===== src/rtl/ft245_cmd_ctrl_if.sv =====
// FT245-style byte stream between the command controller and the FIFO front end.
// master = command controller, slave = FIFO front end.
interface ft245_cmd_ctrl_if;
  logic       ft_rx_req;
  logic       ft_rx_valid;
  logic [7:0] ft_rx_byte;
  logic       ft_tx_req;
  logic [7:0] ft_tx_byte;
  logic       ft_tx_ack;

  modport master (
    output ft_rx_req,
    output ft_tx_req,
    output ft_tx_byte,
    input  ft_rx_valid,
    input  ft_rx_byte,
    input  ft_tx_ack
  );

  modport slave (
    input  ft_rx_req,
    input  ft_tx_req,
    input  ft_tx_byte,
    output ft_rx_valid,
    output ft_rx_byte,
    output ft_tx_ack
  );
endinterface


===== src/rtl/ft245_cmd_ctrl.sv =====
// Byte-oriented register access controller behind an FT245-style FIFO.
// Frames: header [7]=write, [6:4]=reserved (0), [3:0]=address; write frames add a data byte.
// Every accepted frame produces exactly one response byte (0x5A ack, read data or 0xEE reject).
module ft245_cmd_ctrl #(
  parameter int unsigned TIMEOUT_CYCLES = 65535
) (
  input  logic                    clk,
  input  logic                    reset,
  ft245_cmd_ctrl_if.master        ft,
  input  logic [31:0]             status_in,
  output logic [95:0]             reg_out,
  output logic                    wr_strobe,
  output logic [3:0]              wr_addr,
  output logic                    err_flag
);

  // Counter holds 0..TIMEOUT_CYCLES-1 idle cycles spent in StGetData.
  localparam int unsigned CntW = (TIMEOUT_CYCLES > 1) ? $clog2(TIMEOUT_CYCLES) : 1;
  localparam logic [CntW-1:0] CntLast = CntW'(TIMEOUT_CYCLES - 1);

  localparam logic [7:0] RespAck    = 8'h5A;
  localparam logic [7:0] RespReject = 8'hEE;

  typedef enum logic [1:0] {
    StIdle    = 2'd0,
    StGetData = 2'd1,
    StExec    = 2'd2,
    StSend    = 2'd3
  } state_e;

  state_e            state_q, state_d;
  logic [7:0]        hdr_q, hdr_d;
  logic [7:0]        data_q, data_d;
  logic [CntW-1:0]   cnt_q, cnt_d;
  logic [7:0]        tx_byte_q, tx_byte_d;
  logic [95:0]       regs_q, regs_d;
  logic              wr_strobe_q, wr_strobe_d;
  logic [3:0]        wr_addr_q, wr_addr_d;
  logic              err_q, err_d;

  logic              hdr_is_wr;
  logic              hdr_rsvd_ok;
  logic [3:0]        hdr_addr;
  logic              hdr_addr_ro;
  logic [7:0]        rd_value;

  assign hdr_is_wr   = hdr_q[7];
  assign hdr_rsvd_ok = (hdr_q[6:4] == 3'b000);
  assign hdr_addr    = hdr_q[3:0];
  assign hdr_addr_ro = (hdr_addr >= 4'd12);

  // Read data mux: addresses 0..11 from the R/W bank, 12..15 from status_in.
  always_comb begin
    rd_value = 8'h00;
    for (int i = 0; i < 12; i++) begin
      if (hdr_addr == 4'(i)) rd_value = regs_q[8*i +: 8];
    end
    for (int i = 0; i < 4; i++) begin
      if (hdr_addr == 4'(12 + i)) rd_value = status_in[8*i +: 8];
    end
  end

  // Next-state, frame capture, register write and error tracking.
  always_comb begin
    state_d     = state_q;
    hdr_d       = hdr_q;
    data_d      = data_q;
    cnt_d       = cnt_q;
    tx_byte_d   = tx_byte_q;
    regs_d      = regs_q;
    wr_strobe_d = 1'b0;
    wr_addr_d   = wr_addr_q;
    err_d       = err_q;

    case (state_q)
      StIdle: begin
        cnt_d = '0;
        if (ft.ft_rx_valid) begin
          hdr_d   = ft.ft_rx_byte;
          state_d = ft.ft_rx_byte[7] ? StGetData : StExec;
        end
      end
      StGetData: begin
        if (ft.ft_rx_valid) begin
          data_d  = ft.ft_rx_byte;
          state_d = StExec;
        end else if (cnt_q == CntLast) begin
          // Second byte never came: drop the frame silently apart from the flag.
          state_d = StIdle;
          err_d   = 1'b1;
        end else begin
          cnt_d = cnt_q + 1'b1;
        end
      end
      StExec: begin
        if (!hdr_rsvd_ok || (hdr_is_wr && hdr_addr_ro)) begin
          tx_byte_d = RespReject;
          err_d     = 1'b1;
        end else if (hdr_is_wr) begin
          for (int i = 0; i < 12; i++) begin
            if (hdr_addr == 4'(i)) regs_d[8*i +: 8] = data_q;
          end
          wr_strobe_d = 1'b1;
          wr_addr_d   = hdr_addr;
          tx_byte_d   = RespAck;
        end else begin
          tx_byte_d = rd_value;
        end
        if (ft.ft_rx_valid) err_d = 1'b1;
        state_d = StSend;
      end
      StSend: begin
        if (ft.ft_rx_valid) err_d = 1'b1;
        if (ft.ft_tx_ack) state_d = StIdle;
      end
      default: begin
        state_d = StIdle;
      end
    endcase
  end

  // State and datapath registers with synchronous reset.
  always_ff @(posedge clk) begin
    if (reset) begin
      state_q     <= StIdle;
      hdr_q       <= 8'h00;
      data_q      <= 8'h00;
      cnt_q       <= '0;
      tx_byte_q   <= 8'h00;
      regs_q      <= 96'h0;
      wr_strobe_q <= 1'b0;
      wr_addr_q   <= 4'h0;
      err_q       <= 1'b0;
    end else begin
      state_q     <= state_d;
      hdr_q       <= hdr_d;
      data_q      <= data_d;
      cnt_q       <= cnt_d;
      tx_byte_q   <= tx_byte_d;
      regs_q      <= regs_d;
      wr_strobe_q <= wr_strobe_d;
      wr_addr_q   <= wr_addr_d;
      err_q       <= err_d;
    end
  end

  assign ft.ft_rx_req  = (state_q == StIdle) || (state_q == StGetData);
  assign ft.ft_tx_req  = (state_q == StSend);
  assign ft.ft_tx_byte = tx_byte_q;
  assign reg_out       = regs_q;
  assign wr_strobe     = wr_strobe_q;
  assign wr_addr       = wr_addr_q;
  assign err_flag      = err_q;

endmodule


===== src/flat_wrapper.sv =====
// flat-port wrapper written by rule: the top's interface ports become plain ports
module ft245_cmd_ctrl_flat 
#(
  parameter int unsigned TIMEOUT_CYCLES = 65535
)
  (clk, reset, status_in, reg_out, wr_strobe, wr_addr, err_flag, ft_ft_rx_req, ft_ft_tx_req, ft_ft_tx_byte, ft_ft_rx_valid, ft_ft_rx_byte, ft_ft_tx_ack);
  ft245_cmd_ctrl_if ft_i ();
  input  logic clk;
  input  logic reset;
  input  logic [31:0] status_in;
  output logic [95:0] reg_out;
  output logic wr_strobe;
  output logic [3:0] wr_addr;
  output logic err_flag;
  output wire logic [$bits(ft_i.ft_rx_req)-1:0] ft_ft_rx_req;
  output wire logic [$bits(ft_i.ft_tx_req)-1:0] ft_ft_tx_req;
  output wire logic [$bits(ft_i.ft_tx_byte)-1:0] ft_ft_tx_byte;
  input wire logic [$bits(ft_i.ft_rx_valid)-1:0] ft_ft_rx_valid;
  input wire logic [$bits(ft_i.ft_rx_byte)-1:0] ft_ft_rx_byte;
  input wire logic [$bits(ft_i.ft_tx_ack)-1:0] ft_ft_tx_ack;
  assign ft_ft_rx_req = ft_i.ft_rx_req;
  assign ft_ft_tx_req = ft_i.ft_tx_req;
  assign ft_ft_tx_byte = ft_i.ft_tx_byte;
  assign ft_i.ft_rx_valid = ft_ft_rx_valid;
  assign ft_i.ft_rx_byte = ft_ft_rx_byte;
  assign ft_i.ft_tx_ack = ft_ft_tx_ack;
  ft245_cmd_ctrl #(.TIMEOUT_CYCLES(TIMEOUT_CYCLES)) u_core (.clk(clk), .reset(reset), .ft(ft_i), .status_in(status_in), .reg_out(reg_out), .wr_strobe(wr_strobe), .wr_addr(wr_addr), .err_flag(err_flag));
endmodule

===== config.mk =====
export PLATFORM = asap7
export DESIGN_NAME = ft245_cmd_ctrl_flat
export DESIGN_NICKNAME = d
export VERILOG_FILES = /design/src/rtl/ft245_cmd_ctrl_if.sv /design/src/rtl/ft245_cmd_ctrl.sv /design/src/flat_wrapper.sv
export SDC_FILE = /design/constraint.sdc
export NUM_CORES = 1
export LEC_CHECK = 0
export BUFFER_PORTS_ARGS = -buffer_cell BUFx2_ASAP7_75t_R
export CORE_UTILIZATION = 57
export CORNER = BC
export DETAILED_ROUTE_END_ITERATION = 12
export GPL_TIMING_DRIVEN = 0
export PLACE_DENSITY = 0.91
export SYNTH_ARGS = -nofsm -noshare
export SYNTH_HDL_FRONTEND = slang
export SYNTH_SLANG_ARGS = --single-unit

===== constraint.sdc =====
# times in ps, capacitances in fF
create_clock -name clk -period 280 [get_ports clk]
set_input_delay 14 -clock clk [delete_from_list [all_inputs] [get_ports clk]]
set_output_delay 14 -clock clk [all_outputs]
set_load 2 [all_outputs]

==> flow_metrics.py, run 1 <==
metrics = {
    "outcome": {
        "outcome": "finished, final reports clean",
    },
    "floorplan": {
        "fp-row-count": 50,
        "dieArea_um2": 248,
        "start_util": 0.583,
        "core_area_um2": 184,
        "ios": 156,
        "die_h_um": 15.7,
        "die_x_um": 15.7,
    },
    "synthesis": {
        "synth_largest_area_cell": "DFFHQNx1",
        "synth_area_um2": 108,
        "async_flop_share": 0,
        "ys_ff_latch": 144,
        "synth-simple-area-share": 0.203,
        "yosysUniqueCellTypes": 38,
        "syn-mean-instance-area_um2": 0.124,
        "synth_comb_area_leader": "compound AO/OA/AOI/OAI gates",
        "synthXorXnorAreaFrac": 0.00597,
        "yosys-top-cells-area": "DFFHQNx1, OA211x2, NAND2x1",
        "synth_compound_area_frac": 0.295,
        "yosysSeqAreaShare": 0.391,
        "syn-instance-count": 867,
        "synth-main-ff-cell": "DFFHQNx1",
        "synthesis.nets": 911,
        "ys_warn_count": 1,
        "netlist.area_leader.share": 0.391,
        "synthAdderAreaFrac": 0,
    },
    "sta": {
        "skew_ps": 3.71,
        "fin_tns_setup_ps": 0,
        "max_freq_mhz": 4110,
        "setup_viol": 0,
        "drv_slew": 0,
        "whs_ps": 2.07,
        "rsz0062_at_grt": "no",
        "post-route-period-util": 0.869,
        "relSlewSlack": 0.765,
        "finalHoldViolCount": 0,
        "worst_pin_slew_ps": 75.2,
        "period_needed_ps": 243,
    },
    "finish": {
        "drive_above_1_share": 0.454,
        "multi_input_area_um2": 54.1,
        "fillers": 867,
        "fin_nets": 1145,
        "final-seq-area_um2": 42.0,
        "fin_cells": 1213,
        "num_antenna_cells": 0,
        "syn_to_final_growth_pct": 22.5,
        "layout_commonest_cell": "BUFx2",
        "most-common-layout-cells": "BUFx2, DFFHQNx1, OA211x2",
    },
    "route": {
        "vias_per_cell": 7.98,
        "dr_total_vias": 9676,
        "drt_first_iter_violations": 269,
        "ant_nets": 0,
        "wl_mm": 3.24,
        "post_drt_wl_per_cell_um": 2.67,
        "first_pass_iters": 4,
        "drc": 0,
    },
    "placed_design": {
        "dpl.hpwl_mm": 2.33,
        "globalplace.congestion": 0.652,
        "post-place-cells": 1121,
        "port_buffers": 154,
    },
    "hold_path": {
        "hold_class": "in -> reg",
        "holdPathStages": 5,
    },
    "global_route": {
        "grt_max_degree": 17,
        "first_global_vias": 8759,
        "grt_overflow": 0,
        "grt_usage": 0.156,
        "grt_pass1_wl_mm": 4.76,
    },
    "clock_tree": {
        "cts_resized": 0,
        "cts-root-buf": "BUFx4",
        "cts.sink_count": 144,
        "ctsHtreeMaxLevel": 4,
        "clk_latency_ps": 64,
        "cts-buffers-inserted": 17,
        "path_clk_slew_ps": 12,
        "cts_tree": "done",
        "clk_path_buf_depth": 2,
    },
    "setup_path": {
        "arrival_ps": 303,
        "crit_path_start_kind": "register",
        "critical_path_class": "reg -> reg",
        "crit_path_end_kind": "register",
        "critPathMaxFanout": 10,
        "required_ps": 340,
        "reg2reg_depth": 10,
    },
    "power_and_ir_drop": {
        "power.leakage_uw": 0.0931,
        "ir_drop_mv": 4.86,
        "p_per_area_nw_per_um2": 14900,
    },
    "flow_run": {
        "maxCapViolCount": 0,
    },
}
## flip-flops by register name, indices dropped and copies added, names as in the netlist
name	count
u_core.ft.ft_tx_byte	8
u_core.state_q	2
u_core.wr_addr	4
u_core.wr_strobe	1
u_core.hdr_q	8
u_core.reg_out	96
u_core.data_q	8
u_core.cnt_q	16
u_core.err_flag	1
## synthesized netlist by cell type, drive strengths merged (8+ instances only)
library cell	number
AND2	23
AO21	74
AND4	10
OAI21	11
AOI21	11
AND3	23
OR2	11
OA21	8
OR4	14
INV	134
OA211	135
OR3	41
AO32	10
DFFHQN	144
NOR2	18
BUF	67
NAND2	95
## per-layer routing
metal,global-route usage,part of all wire,wire length [um],vias up
M4,0.0613,0.18,569,196
M7,0,0.00031,1,-
M1,-,-,-,3483
M3,0.306,0.47,1520,1056
M5,0.0609,0.052,169,10
M2,0.338,0.30,972,4929
M6,0,0.0015,5,2
## where the power goes
group	switching [uW]	total, uW	internal [uW]
logic	172	296	124
clock network	343	853	510
registers	17.1	818	801
## what timing repair did
| item | CTS | global route |
|---|---|---|
| setup buffers | 0 | 0 |
| hold endpoints to repair | 31 | 0 |
| hold buffers | 61 | 0 |
## path summary, 6_finish.rpt
check | from | end | slack (ps)
setup reg to reg | u_core.hdr_q[0]$_SDFFE_PP0P_ | u_core.ft.ft_tx_byte[6]$_SDFFE_PP0P_ | 37
setup / recovery | u_core.hdr_q[0]$_SDFFE_PP0P_ | u_core.ft.ft_tx_byte[6]$_SDFFE_PP0P_ | 37
hold / removal | status_in[26] | u_core.ft.ft_tx_byte[2]$_SDFFE_PP0P_ | 2
hold reg to reg | u_core.ft.ft_tx_byte[2]$_SDFFE_PP0P_ | u_core.ft.ft_tx_byte[2]$_SDFFE_PP0P_ | 43
## through the flow
stage               worst slack, ps  cell area, um2  power [uW]  utilization
floorplan                      54.8             108        1040            -
global placement               52.3             122        1100        0.660
detailed placement             49.6             122        1110        0.660
CTS                            43.9             132        1950        0.714
global route                   30.5             132        1990        0.714
finish                         36.6             132        1970        0.714
## logic make-up (layout without fill, tap and decap cells)
kind of cell	count (synthesis)	in the layout
AOI/OAI and AO/OA	278	278
DFF	144	144
buffers and inverters	201	447
xor gates and xnor gates	4	4
and+or+nand+nor	240	240
## critical path, cell delays in order, from the launching register on
cell and delay, ps:
DFFHQNx1 41, BUFx2 28, NAND2x1 31, NOR2x1 27
AO32x1 30, BUFx2 14, AOI211x1 9, BUFx2 16
NAND2x1 6, BUFx2 14, AO32x1 21
## layout make-up
type / count / share of cell area
Clock buffer: 23 / 0.0369
Sequential cell: 144 / 0.319
Timing Repair Buffer: 215 / 0.119
Buffer: 67 / 0.0415
Multi-Input combinational cell: 522 / 0.411
Tap cell: 100 / 0.0221
Inverter: 134 / 0.0449
Clock inverter: 8 / 0.00598
Power figures use the tool's default switching activity.
==> run 2, diff against run 1 <==
--- a/config.mk
+++ b/config.mk
@@ -6,11 +6,11 @@
 export NUM_CORES = 1
 export LEC_CHECK = 0
 export BUFFER_PORTS_ARGS = -buffer_cell BUFx2_ASAP7_75t_R
-export CORE_UTILIZATION = 57
+export CORE_UTILIZATION = 55
 export CORNER = BC
 export DETAILED_ROUTE_END_ITERATION = 12
 export GPL_TIMING_DRIVEN = 0
-export PLACE_DENSITY = 0.91
+export PLACE_DENSITY = 0.88
 export SYNTH_ARGS = -nofsm -noshare
 export SYNTH_HDL_FRONTEND = slang
 export SYNTH_SLANG_ARGS = --single-unit
==> run 2 against run 1 <==
Compared with the run above:
- combinational power is essentially flat
- sequential power is essentially flat
- non-clock buffer count fell by 2
- sequential share of layout area fell by 0.14 points
- clock skew is 1.4 ps higher
- final area grew 0.43%
- final cell count unchanged
- total power up 4.0%
- clock power rose by 9.5%
- largest cell class unchanged
- largest power group unchanged
- highest routed layer is now M6
==> flow_metrics.py, run 2 (synthesis gave the netlist of run 1 again) <==
metrics = {
    "setup_path": {
        "reg2reg_from": "u_core.hdr_q[0]$_SDFFE_PP0P_",
        "reg2reg_depth": 10,
        "critical_path_class": "reg -> reg",
        "crit_slowest_cell": "DFFHQNx1",
        "timing.rr.end": "u_core.ft.ft_tx_byte[6]$_SDFFE_PP0P_",
        "arrival_ps": 301,
        "slowest_delay_ps": 40,
        "crit_top_cell": "BUFx2",
        "worstPathCellList": "BUFx2, NAND2x1, NOR2x1, AO32x1, BUFx2, AOI211x1, BUFx2, NAND2x1, BUFx2, AO32x1",
        "path_buf_inv": 4,
        "cp_top_family": "buffers and inverters",
        "rrSetupSlack_ps": 38,
        "crit_path_end_kind": "register",
        "crit_path_start_kind": "register",
        "critPathMaxFanout": 10,
        "required_ps": 339,
    },
    "sta": {
        "finalHoldViolCount": 0,
        "drv_slew": 0,
        "max_freq_mhz": 4140,
        "worst_pin_slew_ps": 73.0,
        "rsz0062_at_grt": "no",
        "setup_ws_ps": 38.2,
        "skew_ps": 5.11,
        "post-route-period-util": 0.864,
        "setup_viol": 0,
        "relSlewSlack": 0.772,
        "fin_tns_setup_ps": 0,
        "whs_ps": 2.86,
        "period_needed_ps": 242,
    },
    "floorplan": {
        "start_util": 0.560,
        "die_h_um": 16.0,
        "core_area_um2": 192,
        "dieArea_um2": 255,
        "ios": 156,
        "die_x_um": 16.0,
        "fp-row-count": 51,
    },
    "global_route": {
        "first_global_vias": 8555,
        "grt_pass1_wl_mm": 4.65,
        "grt_max_degree": 17,
        "grt_overflow": 0,
        "grt_usage": 0.145,
    },
    "hold_path": {
        "hold_path_startpoint": "status_in[16]",
        "min_to": "u_core.ft.ft_tx_byte[0]$_SDFFE_PP0P_",
        "holdPathStages": 5,
        "hold_class": "in -> reg",
    },
    "power_and_ir_drop": {
        "power_frac_seq": 0.400,
        "combPwrFrac": 0.143,
        "swShare": 0.257,
        "power_switching_uw": 525,
        "power.leakage_uw": 0.0937,
        "internal_power_uw": 1520,
        "p_per_area_nw_per_um2": 15500,
        "pwr-share-clk": 0.457,
        "ir_drop_mv": 6.29,
    },
    "clock_tree": {
        "path_clk_slew_ps": 12,
        "cts-buffers-inserted": 17,
        "cts.sink_count": 144,
        "clk_latency_ps": 64,
        "cts_tree": "done",
        "cts-root-buf": "BUFx4",
        "ctsHtreeMaxLevel": 4,
        "clk_path_buf_depth": 2,
    },
    "placed_design": {
        "globalplace.congestion": 0.636,
        "place_ws_ps": 49.3,
        "port_buffers": 154,
        "dpl.hpwl_mm": 2.30,
        "post-place-cells": 1123,
    },
    "route": {
        "vias_per_cell": 7.99,
        "post_drt_wl_per_cell_um": 2.60,
        "drc": 0,
        "first_pass_iters": 5,
        "dr_total_vias": 9693,
        "drt_first_iter_violations": 296,
        "ant_nets": 0,
        "wl_mm": 3.15,
    },
    "finish": {
        "syn_to_final_growth_pct": 23.1,
        "drive_above_1_share": 0.453,
        "num_antenna_cells": 0,
        "fillers": 961,
        "most-common-layout-cells": "BUFx2, DFFHQNx1, OA211x2",
        "largest_reg_flops": 96,
        "fin_cells": 1213,
        "layout_commonest_cell": "BUFx2",
        "fin_nets": 1143,
    },
    "outcome": {
        "outcome": "finished, final reports clean",
    },
    "flow_run": {
        "maxCapViolCount": 0,
    },
}
-- run 2: changes by cell type in the layout (fill, tap and decap cells not counted) --
cell / delta
BUFx24: +2
INVx5: -4
INVx6: +1
INVx3: +2
BUFx2: -3
-- run 2: worst max-delay path by stage --
stage                                   start                              endpoint  slack [ps]  cells after the start
2_1_floorplan  u_core.state_q[1]$_SDFFE_PP0P_       u_core.reg_out[85]$_SDFFE_PP0P_          55                     11
3_3_place_gp   u_core.state_q[1]$_SDFFE_PP0P_       u_core.reg_out[85]$_SDFFE_PP0P_          51                     11
3_5_place_dp   u_core.state_q[1]$_SDFFE_PP0P_       u_core.reg_out[85]$_SDFFE_PP0P_          49                     11
4_1_cts          u_core.hdr_q[0]$_SDFFE_PP0P_  u_core.ft.ft_tx_byte[6]$_SDFFE_PP0P_          45                     10
5_1_grt          u_core.hdr_q[0]$_SDFFE_PP0P_  u_core.ft.ft_tx_byte[6]$_SDFFE_PP0P_          33                     10
6_report         u_core.hdr_q[0]$_SDFFE_PP0P_  u_core.ft.ft_tx_byte[6]$_SDFFE_PP0P_          38                     10
-- run 2: final cells by class --
type	instances	area, um2	area share
multi-input cells	522	54.1	0.409
clock buffers	24	5.66	0.0428
flip-flops and latches	144	42.0	0.317
plain buffers	67	5.47	0.0413
well taps	102	2.97	0.0225
inverters	134	5.92	0.0447
clock inverters	7	0.642	0.00485
repair buffers	213	15.5	0.117
-- run 2: metrics by stage --
stage          instance area, um2  utilization  power [uW]
3_5_place_dp                  122        0.634        1110
6_report                      132        0.690        2050
2_1_floorplan                 108            -        1040
3_3_place_gp                  122        0.634        1110
5_1_grt                       132        0.690        2070
4_1_cts                       132        0.689        2040
-- run 2: what timing repair did --
action	CTS	global route
endpoints found under the hold margin	31	2
resized for setup	0	0
hold buffers	57	2
setup buffers	0	0
-- run 2: metal layers --
layer | vias to the layer above | track usage | wire, um
M2 | 5008 | 0.325 | 998
M1 | 3479 | - | -
M5 | 6 | 0.0433 | 123
M3 | 1066 | 0.278 | 1470
M6 | 0 | 0 | 2
M4 | 134 | 0.0623 | 558
M7 | - | 0 | 0
-- run 2: tightest hold or removal path, stage by stage --
cell      delay, ps
BUFx2            12
AOI21x1           7
AND4x1           12
AOI221x1          8
BUFx2            13
-- run 2: power by group through the flow --
stage,clock (uW),combinational [uW],sequential (uW)
6_report,934,293,818
5_1_grt,954,300,818
3_3_place_gp,0,263,842
2_1_floorplan,0,204,839
4_1_cts,931,286,818
3_5_place_dp,0,266,842
==> run 3, diff against run 2 <==
--- a/config.mk
+++ b/config.mk
@@ -8,9 +8,11 @@
 export BUFFER_PORTS_ARGS = -buffer_cell BUFx2_ASAP7_75t_R
 export CORE_UTILIZATION = 55
 export CORNER = BC
+export CTS_BUF_LIST = BUFx4_ASAP7_75t_R
 export DETAILED_ROUTE_END_ITERATION = 12
 export GPL_TIMING_DRIVEN = 0
 export PLACE_DENSITY = 0.88
+export RECOVER_POWER = 25
 export SYNTH_ARGS = -nofsm -noshare
 export SYNTH_HDL_FRONTEND = slang
 export SYNTH_SLANG_ARGS = --single-unit
==> run 3 against run 2 <==
Compared with the run above:
- clock power fell by 47%
- total power decreased by 22%
- sequential cell count stayed put
- critical path depth unchanged
- critical endpoint is now u_core.reg_out[39]$_SDFFE_PP0P_
==> flow_metrics.py, run 3 (synthesis gave the netlist of run 1 again) <==
metrics = {
    "outcome": {
        "outcome": "finished, final reports clean",
    },
    "route": {
        "vias_per_cell": 7.94,
        "drt_first_iter_violations": 228,
        "post_drt_wl_per_cell_um": 2.57,
        "wl_mm": 3.08,
        "ant_nets": 0,
        "dr_total_vias": 9490,
        "drc": 0,
        "first_pass_iters": 4,
    },
    "clock_tree": {
        "clk_latency_ps": 57,
        "cts-buffers-inserted": 17,
        "cts_resized": 0,
        "cts-root-buf": "BUFx4",
        "ctsHtreeMaxLevel": 4,
        "clk_path_buf_depth": 2,
        "cts.sink_count": 144,
        "path_clk_slew_ps": 19,
        "cts_setup_buffers": 0,
        "cts_tree": "done",
    },
    "global_route": {
        "grt_overflow": 0,
        "first_global_vias": 8322,
        "grt_usage": 0.141,
        "grt_pass1_wl_mm": 4.52,
        "grt_max_degree": 17,
    },
    "power_and_ir_drop": {
        "ir_drop_mv": 3.75,
        "pwr-share-clk": 0.311,
        "power.leakage_uw": 0.0888,
        "p_total_uw": 1590,
        "internal_power_uw": 1090,
        "swShare": 0.313,
        "power_switching_uw": 498,
        "combPwrFrac": 0.179,
        "power_frac_seq": 0.510,
        "p_per_area_nw_per_um2": 12500,
    },
    "placed_design": {
        "globalplace.congestion": 0.636,
        "dpl.hpwl_mm": 2.30,
        "postPlaceCellArea_um2": 122,
        "port_buffers": 154,
    },
    "finish": {
        "most-common-layout-cells": "BUFx2, DFFHQNx1, OA211x2",
        "design_area_um2": 128,
        "fillers": 1020,
        "syn_to_final_growth_pct": 18.7,
        "num_antenna_cells": 0,
        "fin_nets": 1125,
        "drive_above_1_share": 0.444,
        "largest_reg_flops": 96,
        "layout_commonest_cell": "BUFx2",
    },
    "setup_path": {
        "crit_path_end_kind": "register",
        "startpoint": "u_core.state_q[1]$_SDFFE_PP0P_",
        "reg2reg_depth": 10,
        "required_ps": 328,
        "critical_path_class": "reg -> reg",
        "arrival_ps": 290,
        "crit_path_start_kind": "register",
        "reg2reg_from": "u_core.state_q[1]$_SDFFE_PP0P_",
        "critPathMaxFanout": 10,
    },
    "sta": {
        "period_needed_ps": 242,
        "drv_slew": 0,
        "worst_pin_slew_ps": 73.0,
        "finalHoldViolCount": 0,
        "setup_viol": 0,
        "skew_ps": 4.10,
        "rsz0062_at_grt": "no",
        "max_freq_mhz": 4130,
        "post-route-period-util": 0.864,
        "fin_tns_setup_ps": 0,
        "relSlewSlack": 0.772,
    },
    "hold_path": {
        "hold_class": "in -> reg",
        "hold_path_startpoint": "ft_ft_rx_byte[7]",
        "holdPathStages": 5,
    },
    "flow_run": {
        "maxCapViolCount": 0,
    },
    "floorplan": {
        "start_util": 0.560,
        "die_h_um": 16.0,
        "ios": 156,
        "fp-row-count": 51,
        "core_area_um2": 192,
        "die_x_um": 16.0,
        "dieArea_um2": 255,
    },
}
run 3: through the flow:
stage	hold WS (ps)	worst slack, ps	utilization	instances
after detailed placement	35.1	49.3	0.634	1123
after CTS	0.152	50.5	0.663	1189
after floorplan	21.7	54.8	-	867
after global placement	34.5	51.3	0.634	1123
after global routing	0.108	31.3	0.665	1195
final	2.89	38.2	0.665	1195
run 3: worst max-delay path: stages, from the launching register on:
cell and delay (ps):
DFFHQNx1 39, BUFx2 27, INVx5 13, AND3x1 22, BUFx6f 17, NAND2x1 10
OR4x1 27, BUFx3 20, BUFx3 23, NAND2x1 9, OA211x2 20
run 3: final timing paths:
path	to	slack [ps]
worst min register to register	u_core.ft.ft_tx_byte[2]$_SDFFE_PP0P_	43
worst max register to register	u_core.reg_out[39]$_SDFFE_PP0P_	38
worst min-delay path	u_core.state_q[1]$_SDFFE_PP0P_	3
worst max-delay path	u_core.reg_out[39]$_SDFFE_PP0P_	38
run 3: cell type report:
class | count | area [um2] | area share
clock buffer | 18 | 1.84 | 0.0144
clock inverter | 13 | 1.11 | 0.00869
tap | 102 | 2.97 | 0.0233
inverter | 134 | 5.92 | 0.0464
multi-input combinational | 522 | 54.1 | 0.424
sequential | 144 | 42.0 | 0.329
buffer | 67 | 5.39 | 0.0423
timing repair buffer | 195 | 14.2 | 0.111
run 3: per-layer routing:
layer  share of wire  routed length, um  GRT usage
M2              0.32                995      0.320
M5             0.041                127     0.0455
M7                 0                  0          0
M4              0.17                534     0.0585
M3              0.46               1420      0.266
M6                 0                  0          0
run 3: what timing repair did:
action,in CTS,in global routing
endpoints found under the hold margin,28,10
setup endpoints to repair,0,0
hold buffers,35,6
run 3: power by group through the flow:
stage | registers, uW | logic, uW | clock network [uW]
final | 811 | 284 | 495
after global routing | 812 | 291 | 512
after detailed placement | 842 | 266 | 0
after floorplan | 839 | 204 | 0
after CTS | 812 | 277 | 490
after global placement | 842 | 263 | 0
